--- src/rtl/dds_sample_formatter.sv ---
// Two-stage DDS-to-DAC sample formatter: S1 converts unsigned samples to signed per mode,
// S2 adds a signed DC offset with saturation; valid/ready on both sides, 2-cycle latency, 1 sample/clk.
module dds_sample_formatter #(
  parameter int DATA_W   = 14,
  parameter int SATCNT_W = 16
) (
  input  logic                clk,
  input  logic                rst,
  input  logic [1:0]          mode,
  input  logic [DATA_W-1:0]   dc_offset,
  input  logic [DATA_W-1:0]   in_data,
  input  logic                in_valid,
  output logic                in_ready,
  output logic [DATA_W-1:0]   out_data,
  output logic                out_valid,
  input  logic                out_ready,
  input  logic                sat_clr,
  output logic [SATCNT_W-1:0] sat_cnt
);

  localparam logic [DATA_W-1:0]   SMIN     = {1'b1, {(DATA_W-1){1'b0}}};
  localparam logic [DATA_W-1:0]   SMAX     = {1'b0, {(DATA_W-1){1'b1}}};
  localparam logic [SATCNT_W-1:0] CNT_FULL = {SATCNT_W{1'b1}};

  typedef enum logic [1:0] {
    MODE_PASS   = 2'd0,
    MODE_OFFBIN = 2'd1,
    MODE_FSMIN  = 2'd2,
    MODE_NEG    = 2'd3
  } mode_t;

  logic              adv1;
  logic              adv2;

  logic              s1_valid;
  logic [DATA_W-1:0] s1_c;
  logic [DATA_W-1:0] s1_off;
  logic              s1_sat;

  logic              s2_valid;
  logic [DATA_W-1:0] s2_data;
  logic              s2_sat;

  logic [DATA_W-1:0] conv_c;
  logic              conv_sat;
  logic [DATA_W:0]   sum;
  logic [DATA_W-1:0] clamp_data;
  logic              clamp_hit;
  logic              out_xfer;

  assign adv2      = !s2_valid || out_ready;
  assign adv1      = !s1_valid || adv2;
  assign in_ready  = adv1;
  assign out_valid = s2_valid;
  assign out_data  = s2_data;
  assign out_xfer  = s2_valid && out_ready;

  // Conversion wraps modulo 2^DATA_W; only negating the most negative value needs a clamp.
  always_comb begin
    conv_c   = in_data;
    conv_sat = 1'b0;
    case (mode_t'(mode))
      MODE_PASS:   conv_c = in_data;
      MODE_OFFBIN: conv_c = in_data ^ SMIN;
      MODE_FSMIN:  conv_c = SMAX - in_data;
      MODE_NEG: begin
        if (in_data == SMIN) begin
          conv_c   = SMAX;
          conv_sat = 1'b1;
        end else begin
          conv_c = -in_data;
        end
      end
      default: conv_c = in_data;
    endcase
  end

  // One guard bit is enough: the two top sum bits disagree exactly when the result left range.
  always_comb begin
    sum        = {s1_c[DATA_W-1], s1_c} + {s1_off[DATA_W-1], s1_off};
    clamp_hit  = sum[DATA_W] != sum[DATA_W-1];
    clamp_data = sum[DATA_W-1:0];
    if (clamp_hit) begin
      clamp_data = sum[DATA_W] ? SMIN : SMAX;
    end
  end

  always_ff @(posedge clk or posedge rst) begin
    if (rst) begin
      s1_valid <= 1'b0;
      s1_c     <= '0;
      s1_off   <= '0;
      s1_sat   <= 1'b0;
      s2_valid <= 1'b0;
      s2_data  <= '0;
      s2_sat   <= 1'b0;
      sat_cnt  <= '0;
    end else begin
      if (adv1) begin
        s1_valid <= in_valid;
        if (in_valid) begin
          s1_c   <= conv_c;
          s1_off <= dc_offset;
          s1_sat <= conv_sat;
        end
      end
      if (adv2) begin
        s2_valid <= s1_valid;
        if (s1_valid) begin
          s2_data <= clamp_data;
          s2_sat  <= s1_sat || clamp_hit;
        end
      end
      if (sat_clr) begin
        sat_cnt <= '0;
      end else if (out_xfer && s2_sat && (sat_cnt != CNT_FULL)) begin
        sat_cnt <= sat_cnt + SATCNT_W'(1);
      end
    end
  end

endmodule

--- config.mk ---
export PLATFORM = ihp-sg13g2
export DESIGN_NAME = dds_sample_formatter
export DESIGN_NICKNAME = d
export VERILOG_FILES = /design/src/rtl/dds_sample_formatter.sv
export SDC_FILE = /design/constraint.sdc
export NUM_CORES = 1
export LEC_CHECK = 0
export CORE_UTILIZATION = 39
export DETAILED_ROUTE_END_ITERATION = 10
export DONT_BUFFER_PORTS = 1
export GPL_TIMING_DRIVEN = 0
export PLACE_DENSITY = 0.66
export SETUP_SLACK_MARGIN = 0.4
export SLEW_MARGIN = 20
export SYNTH_ARGS = -nofsm -noshare
export SYNTH_HDL_FRONTEND = slang
export SYNTH_SLANG_ARGS = --single-unit
--- constraint.sdc ---
create_clock -name clk -period 1.85 [get_ports clk]
set_input_delay 0.0925 -clock clk [delete_from_list [all_inputs] [get_ports clk]]
set_output_delay 0.0925 -clock clk [all_outputs]
set_load 0.03 [all_outputs]
* Yosys cells after proc, flatten, opt, wreduce, memory -nomap -nowiden
Cells that the tools add are included.
** Storage, ports and cells
- Register bits :: 62
- Bits of input ports :: 35
- Output and inout bits :: 32
- Logic and storage cells :: 39
** Cells by class
- $add $sub $neg :: 4
- Eq/ne operators :: 6
- Multiplexer cells :: 8
- Bitwise logic cells :: 1
- Reduce and logical (&&, ||, !) cells :: 12
** Operators by type and width (number)
- 14-bit one-hot mux with 4 select lines :: 1
- 14-bit two-way mux :: 3
- 16-bit two-way mux :: 2
- 16-bit by 1-bit adder with 16-bit output (second input constant) :: 1
- 16-bit inequality test (second input constant) :: 1
- 14-bit by 14-bit adder with 15-bit output :: 1
- 14-bit == test (second input constant) :: 1
- 14-bit negator :: 1
- 13-bit by 14-bit subtractor with 14-bit output (first input constant) :: 1
- 2-bit == test (second input constant) :: 2
- 2-bit AND reduction :: 2
- 1-bit logical AND :: 3
- 1-bit logical OR :: 3
- 2-bit by 1-bit == test with 1-bit output (second input constant) :: 1
- 1-bit zero test :: 2
- 2-bit zero test :: 1
- 1-bit two-way mux :: 2
- 2-bit nonzero test :: 1
- 1-bit inequality test :: 1
- 1-bit NOT :: 1

* Depth between registers and ports, before layout
Gate-level depths: netlist (run 1).
- Word-level depth :: 5
- Gate-level depth with buffers :: 13
- Mapped depth without buffers :: 9

* Worst setup path before layout (run 1)
OpenSTA, ideal clock, no wires.
- Kind :: reg-to-reg
- Start :: register s1_c[0]
- End :: register s2_data[11], in the netlist out_data[11]
- Library setup time :: 0.127 ns
- Arrival time :: 1.496 ns
- Data required time :: 1.723 ns
- Path slack :: 0.228 ns
- Stages on the path, launching flop included :: 14
- Path buffers :: 4
- Period minus slack after synthesis :: 1.622 ns
- Path through :: dfrbpq_1 a22oi_1 o21ai_1 buf_4 o21ai_1 and2_1 buf_8 a221oi_1 buf_4 nand4_1 nand4_1 buf_8 nand4_1 o21ai_1
** Between the ends
- Word-level cells in the longest chain between the ends :: 3
- Elaborated cells between the ends (all ways) :: 4
- Classes of those cells :: 1 x add/sub; 1 x eq/ne; 2 x mux
** RTL lines
- start, declared :: RTL line 36 : logic [DATA_W-1:0] s1_c;
- start signal, assigned :: RTL line 102 : s1_c <= conv_c;
- 14-bit by 14-bit adder with 15-bit output (*) :: RTL line 80 : sum = {s1_c[DATA_W-1], s1_c} + {s1_off[DATA_W-1], s1_off};
- 14-bit two-way mux or 1-bit inequality test (tied branches) :: RTL line 84, 81
- 14-bit two-way mux (*) :: RTL line 83 : if (clamp_hit) begin
- end signal, assigned :: RTL line 110 : s2_data <= clamp_data;
- end, declared :: RTL line 41 : logic [DATA_W-1:0] s2_data;
Mark *: on every way between the ends. The rest lies on a longest branch, timed or not.
A chain may end at the register's enable or synchronous reset.

* Worst setup path in the final report (run 1)
- Start :: register s1_off[5]
- End :: register s2_data[11], in the netlist out_data[11]
** Between the ends
- Word-level cells in the longest chain between the ends :: 3
- Elaborated cells between the ends (all ways) :: 4
- Classes of those cells :: 1 x add/sub; 1 x eq/ne; 2 x mux
** RTL lines
- start, declared :: RTL line 37 : logic [DATA_W-1:0] s1_off;
- start signal, assigned :: RTL line 103 : s1_off <= dc_offset;
- 14-bit by 14-bit adder with 15-bit output (*) :: RTL line 80
- 14-bit two-way mux or 1-bit inequality test (tied branches) :: RTL line 84, 81
- 14-bit two-way mux (*) :: RTL line 83
Marked as above.

==> results.json, run 1 <==
{
  "htreeDepth": 4,
  "finalSetupViolations": 1,
  "layout_commonest_cell": "nor2_1",
  "layout_common_cells": "nor2_1, buf_1, dfrbpq_1",
  "clock.fmax_ghz": 0.540,
  "antenna_found_initial": 0,
  "violations": "max-fanout violations, negative setup slack",
  "numCtsBuffers": 17,
  "instances_no_fill": 537,
  "drv_fanout": 1,
  "worstPathArrival_ps": 2050,
  "synth_fp_nets": 469,
  "grt_max_degree": 17,
  "synth_area_leaders": "dfrbpq_1, nor2_1, xnor2_1",
  "io_buffers": 0,
  "grt_pass1_vias": 3266,
  "min_path_type": "in2reg",
  "end_kind": "register",
  "post_route_cells_drive_above_1_share_pct": 13.6,
  "start_kind": "register",
  "worstSetupPathType": "reg2reg",
  "grt_util_all_layers_pct": 6.75,
  "yosysSeqAreaShare_pct": 45.0,
  "clockRootBuffer": "buf_4",
  "rsz0062_at_grt": "true",
  "worstMarginPinSlew_ps": 392,
  "viasPerCell": 6.24,
  "timing.final.max_slew_violations": 0,
  "wl_per_cell_um": 25.3,
  "r2r-start": "s1_off[5]",
  "nNetsFinal": 572,
  "synthDistinctLibCells": 29,
  "grt_pass1_wl_um": 21500,
  "gp_congestion": 0.510,
  "min_period_ps": 1850,
  "die_area_um2": 27700,
  "clock_skew_ps": 4.95,
  "core_um2": 16800,
  "placed_cells": 458,
  "drt_wl_total_um": 13600,
  "power_mw": 4.43,
  "clkTransAtPathRegs_ps": 30,
  "avgSynthCellArea_um2": 15.6,
  "ys_ff_latch": 62,
  "p_per_area_nw_per_um2": 530,
  "die-width_um": 167,
  "drc": 0,
  "dp_worst_setup_slack_ps": -186,
  "crit_path_max_fanout": 8,
  "p_leak_nw": 590,
  "placed_cell_area_um2": 6920,
  "dieHeight_um": 167,
  "tap_cells": 0,
  "antenna_cells": 0,
  "final_area_um2": 8350,
  "synth_top_cell_by_area": "dfrbpq_1",
  "cts_buffer_depth": 2,
  "tritoncts": "done",
  "first_pass_iters": 4,
  "dp_hpwl_um": 10100,
  "fin_tns_setup_ps": -3.47,
  "drt_iter0_drc": 220,
  "start_util_pct": 40.1,
  "status": "finished with violations",
  "postRouteAntennaNets": 0,
  "grt_overflow": 0,
  "crit_start": "s1_off[5]",
  "vias": 3351,
  "irDropWorstVdd_v": 0.00666,
  "syn_area_um2": 6750,
  "synthCells": 434,
  "io_pins": 67,
  "cp_data_required_time_ps": 2050,
  "maxCapViolations": 0,
  "clock-sinks": 62,
  "max_slew_margin_pct": 84.4,
  "min_from": "in_data[3]",
  "layout_setup_ws_ps": -3.47,
  "final-hold-violation-count": 0,
  "synth_warnings": 1,
  "area_growth_pct": 23.7,
  "period_share_pct": 100,
  "clkLatencyLatePin_ps": 330,
  "synth_top_area_share_pct": 45.0,
  "rows": 34
}
layout make-up:
class,instances,area (um2)
Inverter,25,136
Buffer,30,357
Clock inverter,2,10.9
Sequential cell,62,3070
Fill cell,954,8490
Multi-Input combinational cell,317,3320
Timing Repair Buffer,84,1060
Clock buffer,17,392
path summary, 6_finish.rpt:
path / slack, ps / depth (start not counted) / to
setup reg to reg: -3 / 13 / out_data[11]
setup / recovery: -3 / 13 / out_data[11]
min in group asynchronous: 50 / 2 / sat_cnt[4]
max in group asynchronous: 1250 / 4 / s1_off[3]
hold / removal: 20 / 3 / s1_c[4]
hold reg to reg: 290 / 1 / out_valid
critical path, stage by stage (launching register included):
cell      delay (ps)
dfrbpq_1         190
buf_8             80
o21ai_1           90
a21o_1           140
a221oi_1         190
nand2b_1         130
a221oi_1         190
buf_4            150
nand4_1          120
nand4_1          140
buf_8            110
buf_16            70
nand4_1           80
o21ai_1           50
power breakdown:
part | switching, mW | internal [mW]
Clock | 0.373 | 0.653
Combinational | 0.485 | 0.516
Sequential | 0.273 | 2.13
routing by layer:
metal | track usage (%) | wire (um) | vias up | share of wire [%]
Metal4 | 0.311 | 695 | 3 | 5.1
Metal1 | - | - | 1727 | -
Metal2 | 17.2 | 7040 | 1510 | 52
Metal3 | 10.3 | 5860 | 111 | 43
Metal5 | 0 | 20 | - | 0.15
what timing repair did:
item,4_1_cts,5_1_grt
hold buffers,36,0
endpoints found under the hold margin,36,0
gates resized for setup,42,15
pin swaps,26,10
setup endpoints to repair,50,42
setup buffers,20,4
through the flow:
step / hold WS (ps) / utilization, %
6_report: 21.2 / 49.6
5_1_grt: 5.21 / 49.6
4_1_cts: 9.09 / 48.9
3_5_place_dp: 200 / 41.1
3_3_place_gp: 193 / 40.1
2_1_floorplan: 189 / -
sequential cells by signal (all words and copies together) (netlist names):
signal,flops
out_valid,1
s1_valid,1
s1_sat,1
sat_cnt,16
s2_sat,1
s1_off,14
out_data,14
s1_c,14
Yosys cell counts, drive strengths merged:
| cell | instances |
|---|---|
| dfrbpq | 62 |
| nor2 | 57 |
| nand2 | 37 |
| buf | 30 |
| a21oi | 25 |
| inv | 25 |
| xnor2 | 22 |
| xor2 | 21 |
| o21ai | 19 |
| nand3 | 18 |
| and2 | 15 |
| mux2 | 15 |
| a22oi | 14 |
| nor3 | 11 |
| a221oi | 10 |
| a21o | 8 |
| nand2b | 8 |
| nand4 | 7 |
| or2 | 7 |
| nor2b | 6 |
| nor4 | 5 |
| and4 | 4 |
| and3 | 3 |
| or3 | 3 |
| nand3b | 1 |
| or4 | 1 |
cell families (layout without fill, tap and decap cells):
logic type | Yosys count | count (layout) | share of synthesized area [%]
buffers and inverters | 55 | 158 | 6.72
multiplexers | 15 | 15 | 4.03
AND/OR/NAND/NOR | 183 | 183 | 23.2
AO/OA/AOI/OAI | 76 | 76 | 11.8
XOR/XNOR | 43 | 43 | 9.25
flip-flops | 62 | 62 | 45.0
Note: power is estimated with default switching activity, not from simulation.
==> inputs of run 2 (changes only) <==
--- a/config.mk
+++ b/config.mk
@@ -5,12 +5,13 @@
 export SDC_FILE = /design/constraint.sdc
 export NUM_CORES = 1
 export LEC_CHECK = 0
-export CORE_UTILIZATION = 39
+export CORE_UTILIZATION = 55
 export DETAILED_ROUTE_END_ITERATION = 10
 export DONT_BUFFER_PORTS = 1
 export GPL_TIMING_DRIVEN = 0
-export PLACE_DENSITY = 0.66
+export PLACE_DENSITY = 0.84
 export SETUP_SLACK_MARGIN = 0.4
+export SKIP_CTS_REPAIR_TIMING = 1
 export SLEW_MARGIN = 20
 export SYNTH_ARGS = -nofsm -noshare
 export SYNTH_HDL_FRONTEND = slang
==> results.json, run 2 (synthesis gave the netlist of run 1 again) <==
{
  "status": "finished with violations",
  "violations": "max-fanout violations, negative setup slack",
  "multi_input_area_um2": 3310,
  "post_route_cells_drive_above_1_share_pct": 12.5,
  "crit_path_max_fanout": 8,
  "cp_data_required_time_ps": 2060,
  "gp_congestion": 0.513,
  "layout_setup_ws_ps": -56.6,
  "drt_iter0_drc": 292,
  "wl_per_cell_um": 25.1,
  "io_buffers": 0,
  "numCtsBuffers": 17,
  "htreeDepth": 4,
  "clock-sinks": 62,
  "worstSetupPathType": "reg2reg",
  "grt_overflow": 0,
  "final_area_um2": 8330,
  "nNetsFinal": 579,
  "die_area_um2": 21300,
  "clockRootBuffer": "buf_4",
  "largest_register": "sat_cnt",
  "end_kind": "register",
  "p_leak_nw": 280,
  "drt_wl_total_um": 13600,
  "placed_cells": 456,
  "grt_max_degree": 17,
  "core_um2": 11700,
  "final-hold-violation-count": 0,
  "min_path_type": "in2reg",
  "largest_reg_flops": 16,
  "dp_hpwl_um": 9500,
  "timing.final.max_slew_violations": 0,
  "min_period_ps": 1910,
  "start_kind": "register",
  "grt_pass1_wl_um": 19300,
  "rsz0062_at_grt": "true",
  "maxCapViolations": 0,
  "die-width_um": 146,
  "start_util_pct": 57.8,
  "p_per_area_nw_per_um2": 530,
  "dieHeight_um": 146,
  "placed_cell_area_um2": 6910,
  "period_share_pct": 103,
  "tritoncts": "done",
  "layout_commonest_cell": "buf_1",
  "dp_worst_setup_slack_ps": -171,
  "clock_skew_ps": 3.01,
  "grt_pass1_vias": 3061,
  "seqCellArea_um2": 3070,
  "vias": 3437,
  "worstPathArrival_ps": 2110,
  "finalSetupViolations": 11,
  "cts_buffer_depth": 2,
  "antenna_cells": 0,
  "max_slew_margin_pct": 84.2,
  "clock.fmax_ghz": 0.524,
  "rows": 28,
  "postRouteAntennaNets": 0,
  "irDropWorstVdd_v": 0.00739,
  "clkTransAtPathRegs_ps": 30,
  "grt_util_all_layers_pct": 8.04,
  "worstMarginPinSlew_ps": 395,
  "antenna_found_initial": 0,
  "drv_fanout": 1,
  "viasPerCell": 6.32,
  "instances_no_fill": 544,
  "clkLatencyLatePin_ps": 340,
  "first_pass_iters": 5,
  "num-fill-cells": 498,
  "layout_common_cells": "buf_1, nor2_1, dfrbpq_1",
  "io_pins": 67,
  "tap_cells": 0,
  "power_mw": 4.41,
  "drc": 0,
  "area_growth_pct": 23.4,
  "holdWs_ps": 5.12
}
-- run 2: critical path, cell delays in order, from the launching register on --
cell,delay [ps]
dfrbpq_2,200
a22oi_1,80
o21ai_1,110
buf_4,120
o21ai_1,120
and2_1,120
buf_8,80
a221oi_1,180
buf_4,170
nand4_1,130
nand4_1,140
buf_8,110
buf_16,70
nand4_1,100
o21ai_1,50
-- run 2: through the flow --
step           utilization [%]  setup TNS (ps)
2_1_floorplan                -               0
3_3_place_gp              57.8               0
3_5_place_dp              59.1           -1410
4_1_cts                   62.6           -2090
5_1_grt                   71.3           -1720
6_report                  71.3            -320
-- run 2: per-layer routing --
layer	track usage [%]	wire length (um)
Metal5	0	0
Metal4	0.173	801
Metal3	12.4	5800
Metal2	20.6	7030
-- run 2: path summary, 6_finish.rpt --
path                        startpoint            to  slack (ps)  depth (start not counted)
max in group asynchronous          rst       s1_c[6]        1200                          4
hold reg to reg               s1_valid     out_valid         290                          1
setup / recovery               s1_c[1]  out_data[11]         -60                         14
setup reg to reg               s1_c[1]  out_data[11]         -60                         14
min in group asynchronous          rst  out_data[12]         280                          3
hold / removal             in_data[11]      s1_c[11]           5                          4
-- run 2: layout make-up --
type / instances / area share (%)
plain buffers: 30 / 4.20
inverters: 25 / 1.66
clock inverters: 2 / 0.131
repair buffers: 91 / 12.7
clock buffers: 17 / 4.71
multi-input cells: 317 / 39.7
flip-flops and latches: 62 / 36.9
-- run 2: report_power, final --
group,internal [mW],switching (mW)
Combinational,0.505,0.498
Sequential,2.13,0.264
Clock,0.654,0.366
Total,3.28,1.13
==> inputs of run 3 (changes only) <==
--- a/config.mk
+++ b/config.mk
@@ -12,6 +12,7 @@
 export PLACE_DENSITY = 0.84
 export SETUP_SLACK_MARGIN = 0.4
 export SKIP_CTS_REPAIR_TIMING = 1
+export SKIP_LAST_GASP = 1
 export SLEW_MARGIN = 20
 export SYNTH_ARGS = -nofsm -noshare
 export SYNTH_HDL_FRONTEND = slang
==> results.json, run 3 (synthesis gave the netlist of run 1 again) <==
{
  "nNetsFinal": 579,
  "max_slew_margin_pct": 84.2,
  "wl_metal3_um": 5800,
  "min_path_type": "in2reg",
  "irDropWorstVdd_v": 0.00739,
  "dieHeight_um": 146,
  "worstHoldEndpoint": "s1_c[11]",
  "antenna_cells": 0,
  "wl_per_cell_um": 25.1,
  "fin_util_pct": 71.3,
  "fin_tns_setup_ps": -320,
  "period_share_pct": 103,
  "vias": 3437,
  "start_util_pct": 57.8,
  "rows": 28,
  "clock.fmax_ghz": 0.524,
  "final_area_um2": 8330,
  "dp_worst_setup_slack_ps": -171,
  "power_mw": 4.41,
  "gp_congestion": 0.513,
  "cp_data_required_time_ps": 2060,
  "r2r-start": "s1_c[1]",
  "grt_pass1_vias": 3061,
  "largest_register": "sat_cnt",
  "cp_top_family": "buffers and inverters",
  "die-width_um": 146,
  "grt_util_all_layers_pct": 8.04,
  "metal2Wirelength_um": 7030,
  "cp_num_buf_inv": 5,
  "worst_path_largest_cell_delay_ps": 200,
  "placed_cell_area_um2": 6910,
  "maxCapViolations": 0,
  "timing.final.max_slew_violations": 0,
  "post_route_cells_drive_above_1_share_pct": 12.5,
  "clockRootBuffer": "buf_4",
  "clock_skew_ps": 3.01,
  "drt_wl_total_um": 13600,
  "end_kind": "register",
  "area_growth_pct": 23.4,
  "grt_max_degree": 17,
  "viasPerCell": 6.32,
  "finalSetupViolations": 11,
  "core_um2": 11700,
  "tritoncts": "done",
  "layout_setup_ws_ps": -56.6,
  "worstSetupPathType": "reg2reg",
  "min_from": "in_data[11]",
  "grt_overflow": 0,
  "reg2regPathDepth": 14,
  "clkTransAtPathRegs_ps": 30,
  "postRouteAntennaNets": 0,
  "drt_iter0_drc": 292,
  "status": "finished with violations",
  "placed_cells": 456,
  "worstMarginPinSlew_ps": 395,
  "num-fill-cells": 498,
  "layout_commonest_cell": "buf_1",
  "htreeDepth": 4,
  "io_buffers": 0,
  "whs_path_depth": 4,
  "dp_hpwl_um": 9500,
  "cp_cell_sequence": "a22oi_1 > o21ai_1 > buf_4 > o21ai_1 > and2_1 > buf_8 > a221oi_1 > buf_4 > nand4_1 > nand4_1 > buf_8 > buf_16 > nand4_1 > o21ai_1",
  "die_area_um2": 21300,
  "final-hold-violation-count": 0,
  "rsz0062_at_grt": "true",
  "violations": "max-fanout violations, negative setup slack",
  "grt_pass1_wl_um": 19300,
  "instances_no_fill": 544,
  "drv_fanout": 1,
  "worstReg2RegEnd": "out_data[11]",
  "antenna_found_initial": 0,
  "min_period_ps": 1910,
  "p_leak_nw": 280,
  "cts_buffer_depth": 2,
  "io_pins": 67,
  "worstPathArrival_ps": 2110,
  "numCtsBuffers": 17,
  "clkLatencyLatePin_ps": 340,
  "slowest_stage": "dfrbpq_2",
  "start_kind": "register",
  "wl_metal4_um": 801,
  "clock-sinks": 62,
  "first_pass_iters": 5,
  "r2r_slack_ps": -60,
  "drc": 0,
  "cp_num_cells": 14,
  "tap_cells": 0,
  "p_per_area_nw_per_um2": 530,
  "holdWs_ps": 5.12,
  "layout_common_cells": "buf_1, nor2_1, dfrbpq_1",
  "largest_reg_flops": 16,
  "crit_path_max_fanout": 8
}
run 3: cell counts in the layout (fill, tap and decap cells not counted):
No cell type changed its count.
run 3: area by class of cell:
class,instances,area [um2],share of cell area (%)
multi-input combinational,317,3310,39.7
timing repair buffer,91,1060,12.7
inverter,25,138,1.66
clock inverter,2,10.9,0.131
buffer,30,350,4.20
sequential,62,3070,36.9
clock buffer,17,392,4.71
run 3: power breakdown:
group / internal [mW] / switching [mW] / total (mW)
Sequential: 2.13 / 0.264 / 2.39
Combinational: 0.505 / 0.498 / 1.00
Clock: 0.654 / 0.366 / 1.02
Total: 3.28 / 1.13 / 4.41
run 3: how the worst max path moves through the flow:
stage | from | endpoint | slack, ps
CTS | s1_off[0] | out_data[11] | -250
global route | s1_c[6] | out_data[11] | -170
finish | s1_c[1] | out_data[11] | -60
detailed placement | s1_off[0] | out_data[11] | -170
global placement | s1_c[0] | out_data[2] | 10
floorplan | s1_c[0] | out_data[11] | 230
run 3: worst reg2reg max path: stages (launching register included):
cell,delay [ps]
dfrbpq_2,200
a22oi_1,80
o21ai_1,110
buf_4,120
o21ai_1,120
and2_1,120
buf_8,80
a221oi_1,180
buf_4,170
nand4_1,130
nand4_1,140
buf_8,110
buf_16,70
nand4_1,100
o21ai_1,50
run 3: metal layers:
layer | share of wire (%) | GRT usage, %
Metal2 | 52 | 20.6
Metal3 | 43 | 12.4
Metal4 | 5.9 | 0.173
Metal5 | 0 | 0
